[src/rtl/conv_pool_out.sv]
// Max-pools POOL consecutive conv results per frame, optional ReLU, saturates to OUT_WIDTH.
// Latency: result registered 1 cycle after the group-completing input transfer.
// Backpressure: s_ready drops only when a completing sample meets a stalled, unsent result.
module conv_pool_out #(
  parameter int IN_WIDTH  = 21,
  parameter int OUT_WIDTH = 16,
  parameter int POOL      = 2,
  parameter int FRAME_LEN = 97,
  parameter int RELU      = 1
) (
  input  logic                 clk,
  input  logic                 reset,
  input  logic                 s_valid,
  output logic                 s_ready,
  input  logic [IN_WIDTH-1:0]  s_data_in,
  output logic                 m_valid,
  input  logic                 m_ready,
  output logic [OUT_WIDTH-1:0] m_data_out,
  output logic                 m_last
);

  localparam int FW = (FRAME_LEN > 1) ? $clog2(FRAME_LEN) : 1;
  localparam int GW = $clog2(POOL);
  localparam logic [FW-1:0] FRAME_END = FW'(FRAME_LEN - 1);
  localparam logic [GW-1:0] GRP_END   = GW'(POOL - 1);
  // Output range limits expressed at the input width so saturation is the only narrowing.
  localparam logic signed [IN_WIDTH-1:0] SAT_HI =
      {{(IN_WIDTH-OUT_WIDTH+1){1'b0}}, {(OUT_WIDTH-1){1'b1}}};
  localparam logic signed [IN_WIDTH-1:0] SAT_LO =
      {{(IN_WIDTH-OUT_WIDTH+1){1'b1}}, {(OUT_WIDTH-1){1'b0}}};

  typedef enum logic {GRP_EMPTY, GRP_ACCUM} grp_state_t;

  grp_state_t                  grp_state;
  logic [GW-1:0]               grp_cnt;
  logic [FW-1:0]               frame_cnt;
  logic signed [IN_WIDTH-1:0]  run_max;

  logic signed [IN_WIDTH-1:0]  sample;
  logic signed [IN_WIDTH-1:0]  grp_max;
  logic signed [IN_WIDTH-1:0]  relu_val;
  logic [OUT_WIDTH-1:0]        sat_val;
  logic                        frame_end;
  logic                        completing;
  logic                        in_xfer;

  assign sample     = $signed(s_data_in);
  assign frame_end  = (frame_cnt == FRAME_END);
  // A short final group closes at the frame boundary without padding.
  assign completing = (grp_cnt == GRP_END) || frame_end;
  // Only a completing sample needs the output register free (or freeing this cycle).
  assign s_ready    = !(completing && m_valid && !m_ready);
  assign in_xfer    = s_valid && s_ready;

  // Running max including the current sample, then ReLU and saturation of that value.
  always_comb begin
    grp_max = sample;
    if (grp_state == GRP_ACCUM && run_max > sample) grp_max = run_max;
    relu_val = grp_max;
    if (RELU != 0 && grp_max[IN_WIDTH-1]) relu_val = '0;
    if (relu_val > SAT_HI)      sat_val = SAT_HI[OUT_WIDTH-1:0];
    else if (relu_val < SAT_LO) sat_val = SAT_LO[OUT_WIDTH-1:0];
    else                        sat_val = relu_val[OUT_WIDTH-1:0];
  end

  // Frame/group counters and the EMPTY/ACCUM group state advance on each accepted sample.
  always_ff @(posedge clk or negedge reset) begin
    if (!reset) begin
      grp_state <= GRP_EMPTY;
      grp_cnt   <= '0;
      frame_cnt <= '0;
      run_max   <= '0;
    end else if (in_xfer) begin
      frame_cnt <= frame_end ? '0 : frame_cnt + FW'(1);
      run_max   <= grp_max;
      if (completing) begin
        grp_cnt   <= '0;
        grp_state <= GRP_EMPTY;
      end else begin
        grp_cnt   <= grp_cnt + GW'(1);
        grp_state <= GRP_ACCUM;
      end
    end
  end

  // Output register: a new completion wins over draining, giving bubble-free throughput.
  always_ff @(posedge clk or negedge reset) begin
    if (!reset) begin
      m_valid    <= 1'b0;
      m_last     <= 1'b0;
      m_data_out <= '0;
    end else if (in_xfer && completing) begin
      m_valid    <= 1'b1;
      m_last     <= frame_end;
      m_data_out <= sat_val;
    end else if (m_valid && m_ready) begin
      m_valid    <= 1'b0;
      m_last     <= 1'b0;
    end
  end

endmodule

[config.mk]
export PLATFORM = asap7
export DESIGN_NAME = conv_pool_out
export DESIGN_NICKNAME = d
export VERILOG_FILES = /design/src/rtl/conv_pool_out.sv
export SDC_FILE = /design/constraint.sdc
export NUM_CORES = 1
export LEC_CHECK = 0
export BUFFER_PORTS_ARGS = -buffer_cell BUFx2_ASAP7_75t_R
export CORE_UTILIZATION = 58
export CORNER = BC
export CTS_CLUSTER_SIZE = 40
export DETAILED_ROUTE_END_ITERATION = 7
export PLACE_DENSITY = 0.89
export RECOVER_POWER = 50
export SYNTH_ARGS = -nofsm -noshare
export SYNTH_HDL_FRONTEND = slang
export SYNTH_SLANG_ARGS = --single-unit
[constraint.sdc]
# times in ps, capacitances in fF
create_clock -name clk -period 290 [get_ports clk]
set_input_delay 58 -clock clk [delete_from_list [all_inputs] [get_ports clk]]
set_output_delay 58 -clock clk [all_outputs]
set_load 5 [all_outputs]
# After elaboration in Yosys (flattened, before gate mapping)
# Cells that the tools add are included.
# Widths: inputs -> output; s select.
[classes]
add_sub_neg = 2
n_lt_le_gt_ge = 3
eq_ne = 1
n_mux = 10
reduce_logical = 10
[ops]
columns = ["cell", "n"]
rows = [
  ["$mux 16", 2],
  ["$gt 21x21->1", 1],
  ["$lt 21x16->1 const B", 1],
  ["$mux 21", 1],
  ["$gt 20x15->1 const B", 1],
  ["$mux 20", 1],
  ["$add 7x1->7 const B", 1],
  ["$eq 7x7->1 const B", 1],
  ["$mux 7", 1],
  ["$logic_and 1x1->1", 6],
  ["$mux 1", 5],
  ["$logic_not 1->1", 2],
  ["$reduce_bool 2->1", 1],
  ["$add 1x1->1 const B", 1],
  ["$logic_or 1x1->1", 1],
]
[word_totals]
register_bits = 48
in_bits = 25
output_inout_bits = 19
wordCells = 33

# Longest topological paths before layout
# Gate-level depths: netlist (run 1).
[depth]
depth_word = 8
ltp_mapped = 10
ltp_nobuf = 8

# Least setup slack after synthesis (run 1)
# Ideal clock, no wire load.
[synth_path]
path_kind = "register to register"
startpoint = "reg run_max[12]"
endpoint = "reg run_max[0]"
setup_time_ps = 14.7
arrival_time_ps = 255.8
required_ps = 275.3
slack_ps = 19.5
stages_incl_launch_ff = 10
path_buffers = 2
synth_period_minus_slack_ps = 270.5
path_cell_list = "DFFASRHQNx1 > XNOR2x1 > OR5x1 > AO21x1 > OA211x2 > AO221x1 > BUFx6f > NAND2x1 > BUFx2 > OA21x2"
[synth_between]
elab_chain_cells = 3
[synth_lines]
columns = ["item", "line_no", "source"]
rows = [
  ["from (decl)", "37", "logic signed [IN_WIDTH-1:0] run_max;"],
  ["from (signal assigned)", "75", "run_max <= grp_max;"],
  ["$gt 21x21->1", "58", "if (grp_state == GRP_ACCUM && run_max > sample) grp_max = run_max;"],
  ["$logic_and 1x1->1", "58", ""],
  ["$mux 21", "58", ""],
]
# Every way passes these cells.
# A chain may end at the register's enable or synchronous reset.

# Final worst setup path (run 1)
[layout_path]
startpoint = "reg run_max[11]"
endpoint = "reg m_data_out[2]"
[layout_between]
elab_chain_cells = 7
elab_cells_between_ends = 8
cone_classes = "3 x order compare; 4 x mux; 1 x reduce/logical"
[layout_lines]
columns = ["item", "line_no", "source"]
rows = [
  ["$gt 21x21->1", "58", ""],
  ["$logic_and 1x1->1", "58", ""],
  ["$mux 21 *", "58", ""],
  ["$mux 20 *", "60", "if (RELU != 0 && grp_max[IN_WIDTH-1]) relu_val = '0;"],
  ["$lt 21x16->1", "62", "else if (relu_val < SAT_LO) sat_val = SAT_LO[OUT_WIDTH-1:0];"],
  ["$mux 16", "62", ""],
  ["$mux 16 *", "61", "if (relu_val > SAT_HI) sat_val = SAT_HI[OUT_WIDTH-1:0];"],
  ["to (signal assigned)", "95", "m_data_out <= sat_val;"],
  ["to (decl)", "18", "output logic [OUT_WIDTH-1:0] m_data_out,"],
]
# Mark *: on every way between the ends. The rest lies on a longest branch, timed or not.

==> impl_metrics.tcl, run 1 <==
set metrics [dict create \
    status "complete, no violations" \
    ys_seq_area_frac 0.417 \
    setup_viol 0 \
    cts-root-buf "BUFx2" \
    power.leakage_nw 26.0 \
    worst_r2r_endpoint "m_data_out[2]" \
    die_y_um 10.5 \
    drv_slew 0 \
    wl_m4_um 87 \
    globalRouteOverflowTotal 0 \
    drt_pass1_iterations 2 \
    finalNonFillerCells 456 \
    vias_per_cell 6.41 \
    wl_m2_um 253 \
    grt_pass1_wl_um 1210 \
    max_cap_viol_count 0 \
    fin_crit_ps 283 \
    ant_nets 0 \
    cp_data_required_time_ps 319 \
    rr_startpoint "run_max[11]" \
    total_power_w 0.00133 \
    nets 418 \
    syn_avg_cell_area_um2 0.142 \
    drive_gt1_frac 0.368 \
    slew_headroom 0.506 \
    end_kind "register" \
    synthTopCellsByArea "DFFASRHQNx1 (42%), AO21x1 (7.5%), NOR2x1 (7.1%)" \
    holdBufCountCts 0 \
    cts.sinks 46 \
    yosysTopAreaCellShare 0.417 \
    r2r_slack_ps 7 \
    dp_cells 448 \
    cts.repair.resized 0 \
    crit_type "register to register" \
    cp_max_fo 10 \
    wl_um 730 \
    nFillCells 388 \
    portBuffers 42 \
    ys_ff_latch 46 \
    yosysWarningCount 1 \
    synthArstFlopShare 1.00 \
    synthDistinctLibCells 37 \
    hold_viol_final 0 \
    start_util 0.592 \
    syn_to_final_growth_pct 19.9 \
    core_area_um2 70.5 \
    clk_path_buf_depth 2 \
    highest_layer "M5" \
    fin_crit_sh 0.975 \
    cts_setup_buffers 0 \
    worst_pin_slew_ps 158 \
    die-area_um2 110 \
    powerDensity_nw_per_um2 26600 \
    numCtsBuffers 5 \
    wl_per_cell_um 1.60 \
    grt_usage 0.0834 \
    syn_area_um2 41.8 \
    rsz0062_at_grt "false" \
    grt_pass1_vias 2771 \
    cp-start-kind "register" \
    die_w_um 10.5 \
    place_hpwl_um 571 \
    endpoint "m_data_out[2]" \
    n_antenna_cell 0 \
    synth-main-ff-cell "DFFASRHQNx1" \
    fin_skew_ps 5.55 \
    drt_iter0_markers 52 \
    fmax_mhz 3540 \
    drc_errors 0 \
    gp_congestion 0.536 \
    cp-startpoint "run_max[11]" \
    htreeDepth 2 \
    setup_tns_ps 0 \
    r2r_cells 10 \
    dp_slack_ps 0.473 \
    vdd_drop_max_v 0.00564 \
    io_pins 44 \
    synthCells 294 \
    m3_length_um 362 \
    crit_arrival_ps 312 \
    finalWorstSetupSlack_ps 7.24 \
    clkSlewWorstSetupHoldPaths_ps 33 \
    hp-class "input pin to register" \
    vias 2921 \
    insertion_delay_ps 43 \
    yosys.area.top_type "DFFASRHQNx1" \
    cts_tree "done" \
    grt_max_degree 47 \
    num_rows 31 \
]
## worst min path at each step
stage | start | to | cells past startpoint
after floorplan | reset | frame_cnt[0] | 0
after global placement | m_last | m_last | 2
after detailed placement | m_last | m_last | 2
after CTS | s_data_in[19] | run_max[19] | 2
after global routing | s_data_in[19] | run_max[19] | 2
final | s_data_in[14] | run_max[14] | 2
## state kept, by name, summed over array words and instances (netlist names)
| name | flops |
|---|---|
| m_data_out | 15 |
| frame_cnt | 7 |
| m_valid | 1 |
| m_last | 1 |
| grp_state | 1 |
| run_max | 21 |
## cell families (layout without fill, tap and decap cells)
group                    Yosys count  after routing  share of synthesized area
AO/OA/AOI/OAI                     94             94                      0.243
AND/OR/NAND/NOR                   97             97                      0.217
adder cells (fa/ha/maj)            3              3                    0.00942
buffers and inverters             37             92                     0.0524
other                              2             47                    0.00209
flip-flops                        46             46                      0.417
XOR/XNOR                          15             15                     0.0586
## worst max-delay path, cell delays in order (launching register included)
cell and delay, ps:
DFFASRHQNx1 61, XNOR2x1 22, OR5x1 39, AO21x1 19, OA211x2 22, AO221x1 31, BUFx3 20, BUFx6f 16
NOR2x1 8, AO21x1 13, OA21x2 16
## power breakdown
group | internal [W] | switching (W) | leakage, nW
Clock | 0.0000724 | 0.0000790 | 0.723
Combinational | 0.000355 | 0.000322 | 19.8
Sequential | 0.000386 | 0.000119 | 5.51
Total | 0.000814 | 0.000520 | 26.0
## final cells by class
cell class	instances	area, um2	area share
inverters	24	1.05	0.0210
repair buffers	60	4.75	0.0949
flip-flops and latches	46	17.4	0.348
clock buffers	7	0.831	0.0166
tie cells	47	2.06	0.0411
clock inverters	1	0.0729	0.00146
well taps	62	1.81	0.0361
multi-input cells	209	22.1	0.441
## metal layers
layer	up-vias	GRT usage
M7	-	0
M5	0	0.0279
M1	1143	-
M6	0	0
M3	178	0.170
M2	1573	0.186
M4	27	0.0239
## per-stage QoR
step                       util  cell area (um2)  hold slack [ps]
after floorplan               -             43.7             41.1
after global placement    0.697             49.2             49.6
after detailed placement  0.697             49.2             49.6
after CTS                 0.710             50.1             28.4
after global routing      0.710             50.1             26.1
final                     0.710             50.1             29.2
## Yosys cell counts (all sizes together) (4+ instances only)
| cell type | number |
|---|---|
| BUF | 13 |
| AND2 | 14 |
| NOR2 | 34 |
| DFFASRHQN | 46 |
| AND3 | 5 |
| XNOR2 | 11 |
| NAND2 | 14 |
| XOR2 | 4 |
| OR3 | 4 |
| OA21 | 23 |
| OA22 | 4 |
| AO21 | 37 |
| OR5 | 6 |
| INV | 24 |
| AOI21 | 16 |
| OR2 | 12 |
| OA211 | 5 |
## cells in the final DEF, fill, tap and decap left out, types with 4 or more instances in the layout
cell / n
BUFx2: 47
DFFASRHQNx1: 46
TIEHIx1: 46
AO21x1: 36
NOR2x1: 34
INVx1: 24
OA21x2: 23
AOI21x1: 16
BUFx3: 16
NAND2x1: 14
OR2x2: 12
AND2x2: 12
XNOR2x2: 8
OR5x1: 6
OA211x2: 5
AND3x1: 5
XOR2x2: 4
OA22x2: 4
OR3x1: 4
Power figures use the tool's default switching activity.
==> run 2, diff against run 1 <==
Settings changed: ABC_AREA set to 1, CORE_MARGIN set to 1.5, CORE_UTILIZATION 58 to 60, PLACE_DENSITY 0.89 to 0.9.
==> impl_metrics.tcl, run 2 <==
set metrics [dict create \
    yosys.area.top_type "DFFASRHQNx1" \
    gp_congestion 0.536 \
    hp-class "input pin to register" \
    syn_avg_cell_area_um2 0.129 \
    drv_slew 0 \
    vias_per_cell 6.34 \
    power.leakage_nw 35.2 \
    endpoint "m_data_out[11]" \
    holdPathStages 2 \
    slew_headroom 0.514 \
    cts-root-buf "BUFx2" \
    cts.sinks 46 \
    grt_util_m4 0.0189 \
    insertion_delay_ps 44 \
    rr_startpoint "run_max[4]" \
    syn_to_final_growth_pct 20.2 \
    die-area_um2 158 \
    top_regs "run_max: 21 flops, m_data_out: 15 flops, frame_cnt: 7 flops" \
    grt_usage 0.0806 \
    grt_use_m2 0.173 \
    wl_per_cell_um 1.68 \
    synth-main-ff-cell "DFFASRHQNx1" \
    r2r_cells 14 \
    hold_viol_final 0 \
    drc_errors 0 \
    drive_gt1_frac 0.301 \
    total_power_w 0.00204 \
    grt_pass1_wl_um 1730 \
    wl_um 1050 \
    synthDistinctLibCells 33 \
    drt_iter0_markers 38 \
    fmax_mhz 3520 \
    htreeDepth 2 \
    cp-start-kind "register" \
    io_pins 44 \
    crit_type "register to register" \
    nets 578 \
    vias 3959 \
    fin_crit_sh 0.981 \
    die_y_um 12.6 \
    mostFrequentLayoutCells "NOR2x1 (73), NAND2x1 (55), INVx1 (53)" \
    largest_register_ffs 21 \
    yosysMostFrequentCell "NOR2x1" \
    clkSlewWorstSetupHoldPaths_ps 33 \
    end_kind "register" \
    setup_viol 0 \
    core_area_um2 90.3 \
    grt_max_degree 47 \
    cp-startpoint "run_max[4]" \
    globalRoutem3Util 0.177 \
    drt_pass1_iterations 2 \
    setup_tns_ps 0 \
    holdBufCountCts 0 \
    synth_commonest_cells "NOR2x1 (74), NAND2x1 (56), INVx1 (53)" \
    globalRouteOverflowTotal 0 \
    layout_commonest_cell "NOR2x1" \
    clk_path_buf_depth 2 \
    ys_ff_latch 46 \
    worst_pin_slew_ps 156 \
    regMostFlops "run_max" \
    num_rows 35 \
    rsz0062_at_grt "true" \
    portBuffers 42 \
    fin_skew_ps 5.85 \
    ant_nets 0 \
    r2r_slack_ps 6 \
    fin_crit_ps 284 \
    synthArstFlopShare 1.00 \
    cts_tree "done" \
    yosysWarningCount 1 \
    synthTopCellsByArea "DFFASRHQNx1 (32%), NOR2x1 (12%), NAND2x1 (8.9%)" \
    cp_max_fo 8 \
    grt.busiest_layer "M3" \
    yosysTopAreaCellShare 0.317 \
    powerDensity_nw_per_um2 30900 \
    place_hpwl_um 810 \
    worst_r2r_endpoint "m_data_out[11]" \
    hold_start "m_ready" \
    cp_data_required_time_ps 319 \
    crit_arrival_ps 314 \
    die_w_um 12.6 \
    start_util 0.609 \
    status "complete, no violations" \
    synthCells 428 \
    vdd_drop_max_v 0.00936 \
    grt_pass1_vias 3788 \
    max_cap_viol_count 0 \
    syn_area_um2 55.0 \
    n_antenna_cell 0 \
    numCtsBuffers 5 \
    ys_seq_area_frac 0.317 \
]
-- run 2: cell types whose count changed after synthesis, sizes merged, moves of 8 or more --
cell / before / now
NOR2: 34 / 76
NAND2: 14 / 60
BUF: 13 / 21
NOR3: 2 / 17
OAI21: 2 / 28
OR2: 12 / 1
INV: 24 / 56
OA21: 23 / 4
XOR2: 4 / 21
-- run 2: report_power, final --
group / internal, W / switching, W
logic: 0.000626 / 0.000771
clock network: 0.0000524 / 0.0000856
registers: 0.000405 / 0.000103
-- run 2: how the worst min path moves through the flow --
stage,slack [ps],end
6_report,19,m_valid
5_1_grt,17,m_valid
4_1_cts,19,m_valid
3_5_place_dp,41,m_valid
3_3_place_gp,40,m_valid
2_1_floorplan,39,m_valid
-- run 2: critical path, stage by stage, from the launching register on --
cell and delay [ps]:
DFFASRHQNx1 62, XOR2x2 33, NAND2x2 8, NOR2x2 10
NAND2x1 8, NAND2x1 12, AOI21x1 12, NAND2x2 13
NAND2x2 16, NAND2x1 15, OAI21x1 16, NAND2x2 18
BUFx6f 19, NOR3x1 13, OAI21x1 10
-- run 2: cells by family (layout without fill, tap and decap cells) --
group | count (synthesis) | count (layout) | synth area share
AO/OA/AOI/OAI | 86 | 86 | 0.161
XOR/XNOR | 37 | 37 | 0.109
adder cells (fa/ha/maj) | 3 | 3 | 0.00715
buffers and inverters | 77 | 158 | 0.0856
flip-flops | 46 | 46 | 0.317
other | 2 | 47 | 0.00159
AND/OR/NAND/NOR | 177 | 177 | 0.320
-- run 2: layout make-up --
type                       count  area, um2
inverter                      56       2.49
timing repair buffer          94       8.16
clock buffer                   6      0.598
tie                           47       2.06
clock inverter                 2      0.175
sequential                    46       17.4
tap                           70       2.04
fill                         414       24.2
multi-input combinational    303       33.2
-- run 2: timing repair --
action	4_1_cts	5_1_grt
setup buffers	0	9
endpoints found under the setup margin	0	15
resized for setup	0	6
hold endpoints to repair	0	0
-- run 2: stage by stage --
stage / worst slack [ps] / instances / util / instance area (um2) / hold WS, ps
2_1_floorplan: 9.96 / 473 / - / 57.0 / 39.1
3_5_place_dp: -8.05 / 607 / 0.710 / 64.2 / 41.0
4_1_cts: 3.61 / 615 / 0.719 / 64.9 / 19.1
6_report: 5.60 / 624 / 0.732 / 66.1 / 19.2
3_3_place_gp: -5.98 / 607 / 0.710 / 64.2 / 40.3
5_1_grt: -4.15 / 624 / 0.732 / 66.1 / 16.9
-- run 2: layer usage --
| metal | up-vias | wire (um) |
|---|---|---|
| M2 | 2174 | 350 |
| M6 | 0 | 0 |
| M3 | 223 | 562 |
| M4 | 37 | 101 |
| M1 | 1525 | - |
| M7 | - | 0 |
| M5 | 0 | 33 |
==> run 3, diff against run 2 <==
==> constraint.sdc (replaced) <==
# times in ps, capacitances in fF
create_clock -name clk -period 290 [get_ports clk]
set_input_delay 72.5 -clock clk [delete_from_list [all_inputs] [get_ports clk]]
set_output_delay 72.5 -clock clk [all_outputs]
set_load 5 [all_outputs]
==> impl_metrics.tcl, run 3 (same netlist as run 2, synthesis figures left out) <==
set metrics [dict create \
    total_power_w 0.00209 \
    vias_per_cell 6.24 \
    cts_tree "done" \
    grt_usage 0.0845 \
    wl_m4_um 108 \
    powerDensity_nw_per_um2 30900 \
    vdd_drop_max_v 0.00852 \
    p_int_w 0.00111 \
    cp_data_required_time_ps 318 \
    cts-root-buf "BUFx2" \
    cts.sinks 46 \
    wl_m2_um 360 \
    drt_iter0_markers 48 \
    layout_commonest_cell "NOR2x1" \
    setup_tns_ps -3.74 \
    die_y_um 12.6 \
    numCtsBuffers 5 \
    hold_viol_final 0 \
    n_antenna_cell 0 \
    drt_pass1_iterations 4 \
    fmax_mhz 3430 \
    mostFrequentLayoutCells "NOR2x1 (74), BUFx3 (63), NAND2x1 (56)" \
    slew_headroom 0.533 \
    clk_path_buf_depth 2 \
    worst_pin_slew_ps 150 \
    htreeDepth 2 \
    cp-startpoint "run_max[14]" \
    fin_skew_ps 5.15 \
    cp-start-kind "register" \
    crit_type "register to register" \
    gp_congestion 0.551 \
    start_util 0.609 \
    cp_max_fo 6 \
    globalRouteOverflowTotal 0 \
    max_cap_viol_count 0 \
    crit_arrival_ps 320 \
    violations "setup timing" \
    regMostFlops "run_max" \
    power.leakage_nw 36.4 \
    status "finished, violations left" \
    ant_nets 0 \
    seq_power_share 0.244 \
    die-area_um2 158 \
    core_area_um2 90.3 \
    num_rows 35 \
    fin_crit_sh 1.00 \
    wl_per_cell_um 1.79 \
    clkPwrFrac 0.068 \
    syn_to_final_growth_pct 23.1 \
    nets 597 \
    clkSlewWorstSetupHoldPaths_ps 34 \
    drc_errors 0 \
    setup_viol 4 \
    vias 4010 \
    grt_max_degree 47 \
    drive_gt1_frac 0.321 \
    end_kind "register" \
    io_pins 44 \
    portBuffers 42 \
    hp-class "input pin to register" \
    rsz0062_at_grt "true" \
    grt_pass1_vias 4010 \
    place_hpwl_um 853 \
    top_regs "run_max: 21 flops, m_data_out: 15 flops, frame_cnt: 7 flops" \
    grt_pass1_wl_um 1820 \
    combPwrFrac 0.688 \
    drv_slew 0 \
    m3_length_um 647 \
    rr_startpoint "run_max[14]" \
    die_w_um 12.6 \
    p_sw_w 0.000978 \
    hold_start "m_ready" \
    sw_frac_of_total 0.467 \
    wl_um 1150 \
    insertion_delay_ps 43 \
    fin_crit_ps 291 \
    largest_register_ffs 21 \
    holdBufCountCts 0 \
    finalWorstSetupSlack_ps -1.23 \
]
## run 3: final cells by class
cell class	count	area (um2)
Sequential cell	46	17.4
Clock inverter	1	0.102
Clock buffer	7	0.714
Fill cell	446	22.6
Tap cell	70	2.04
Multi-Input combinational cell	303	33.2
Tie cell	47	2.06
Timing Repair Buffer	113	9.68
Inverter	56	2.49
## run 3: critical path, cell delays in order, from the launching register on
cell	delay, ps
DFFASRHQNx1	67
XOR2x1	28
NAND2x1	12
NOR2x1	12
NAND2x1	14
NOR2x1	13
AOI21x1	14
NAND2x2	10
BUFx4f	18
NAND3x1	11
NAND2x1	14
NAND3x2	19
BUFx6f	19
NOR3x2	10
OAI21x1	11
## run 3: final timing paths
path | end | slack, ps | cells past startpoint
max in group asynchronous | frame_cnt[5] | 206 | 1
hold reg to reg | m_valid | 42 | 1
min in group asynchronous | run_max[11] | 53 | 1
hold / removal | m_valid | 36 | 2
setup / recovery | m_data_out[6] | -1 | 14
setup reg to reg | m_data_out[6] | -1 | 14
## run 3: metal layers
metal  GRT usage  vias up  share of wire
M5        0.0235        0          0.030
M1             -     1563              -
M3         0.193      239           0.56
M7             0        -              0
M6             0        0              0
M4        0.0179       36          0.094
M2         0.172     2172           0.31
## run 3: metrics by stage
step	setup WS (ps)	hold slack [ps]	area, um2	util	instances
6_report	-1.23	35.7	67.7	0.750	643
3_5_place_dp	-21.6	42.0	65.4	0.724	623
5_1_grt	-10.0	33.3	67.7	0.750	643
4_1_cts	1.27	35.1	66.2	0.733	631
2_1_floorplan	-0.688	39.1	57.0	-	473
3_3_place_gp	-16.9	40.4	65.4	0.724	623
## run 3: timing repair
item | in CTS | in global routing
gates resized for setup | 0 | 5
endpoints found under the hold margin | 0 | 0
setup buffers | 0 | 12
endpoints found under the setup margin | 0 | 15
## run 3: power by group through the flow
| stage | sequential [W] | clock (W) | combinational, W |
|---|---|---|---|
| global placement | 0.000520 | 0 | 0.00133 |
| finish | 0.000510 | 0.000143 | 0.00144 |
| CTS | 0.000517 | 0.000142 | 0.00136 |
| detailed placement | 0.000524 | 0 | 0.00136 |
| floorplan | 0.000509 | 0 | 0.00111 |
| global route | 0.000518 | 0.000148 | 0.00149 |
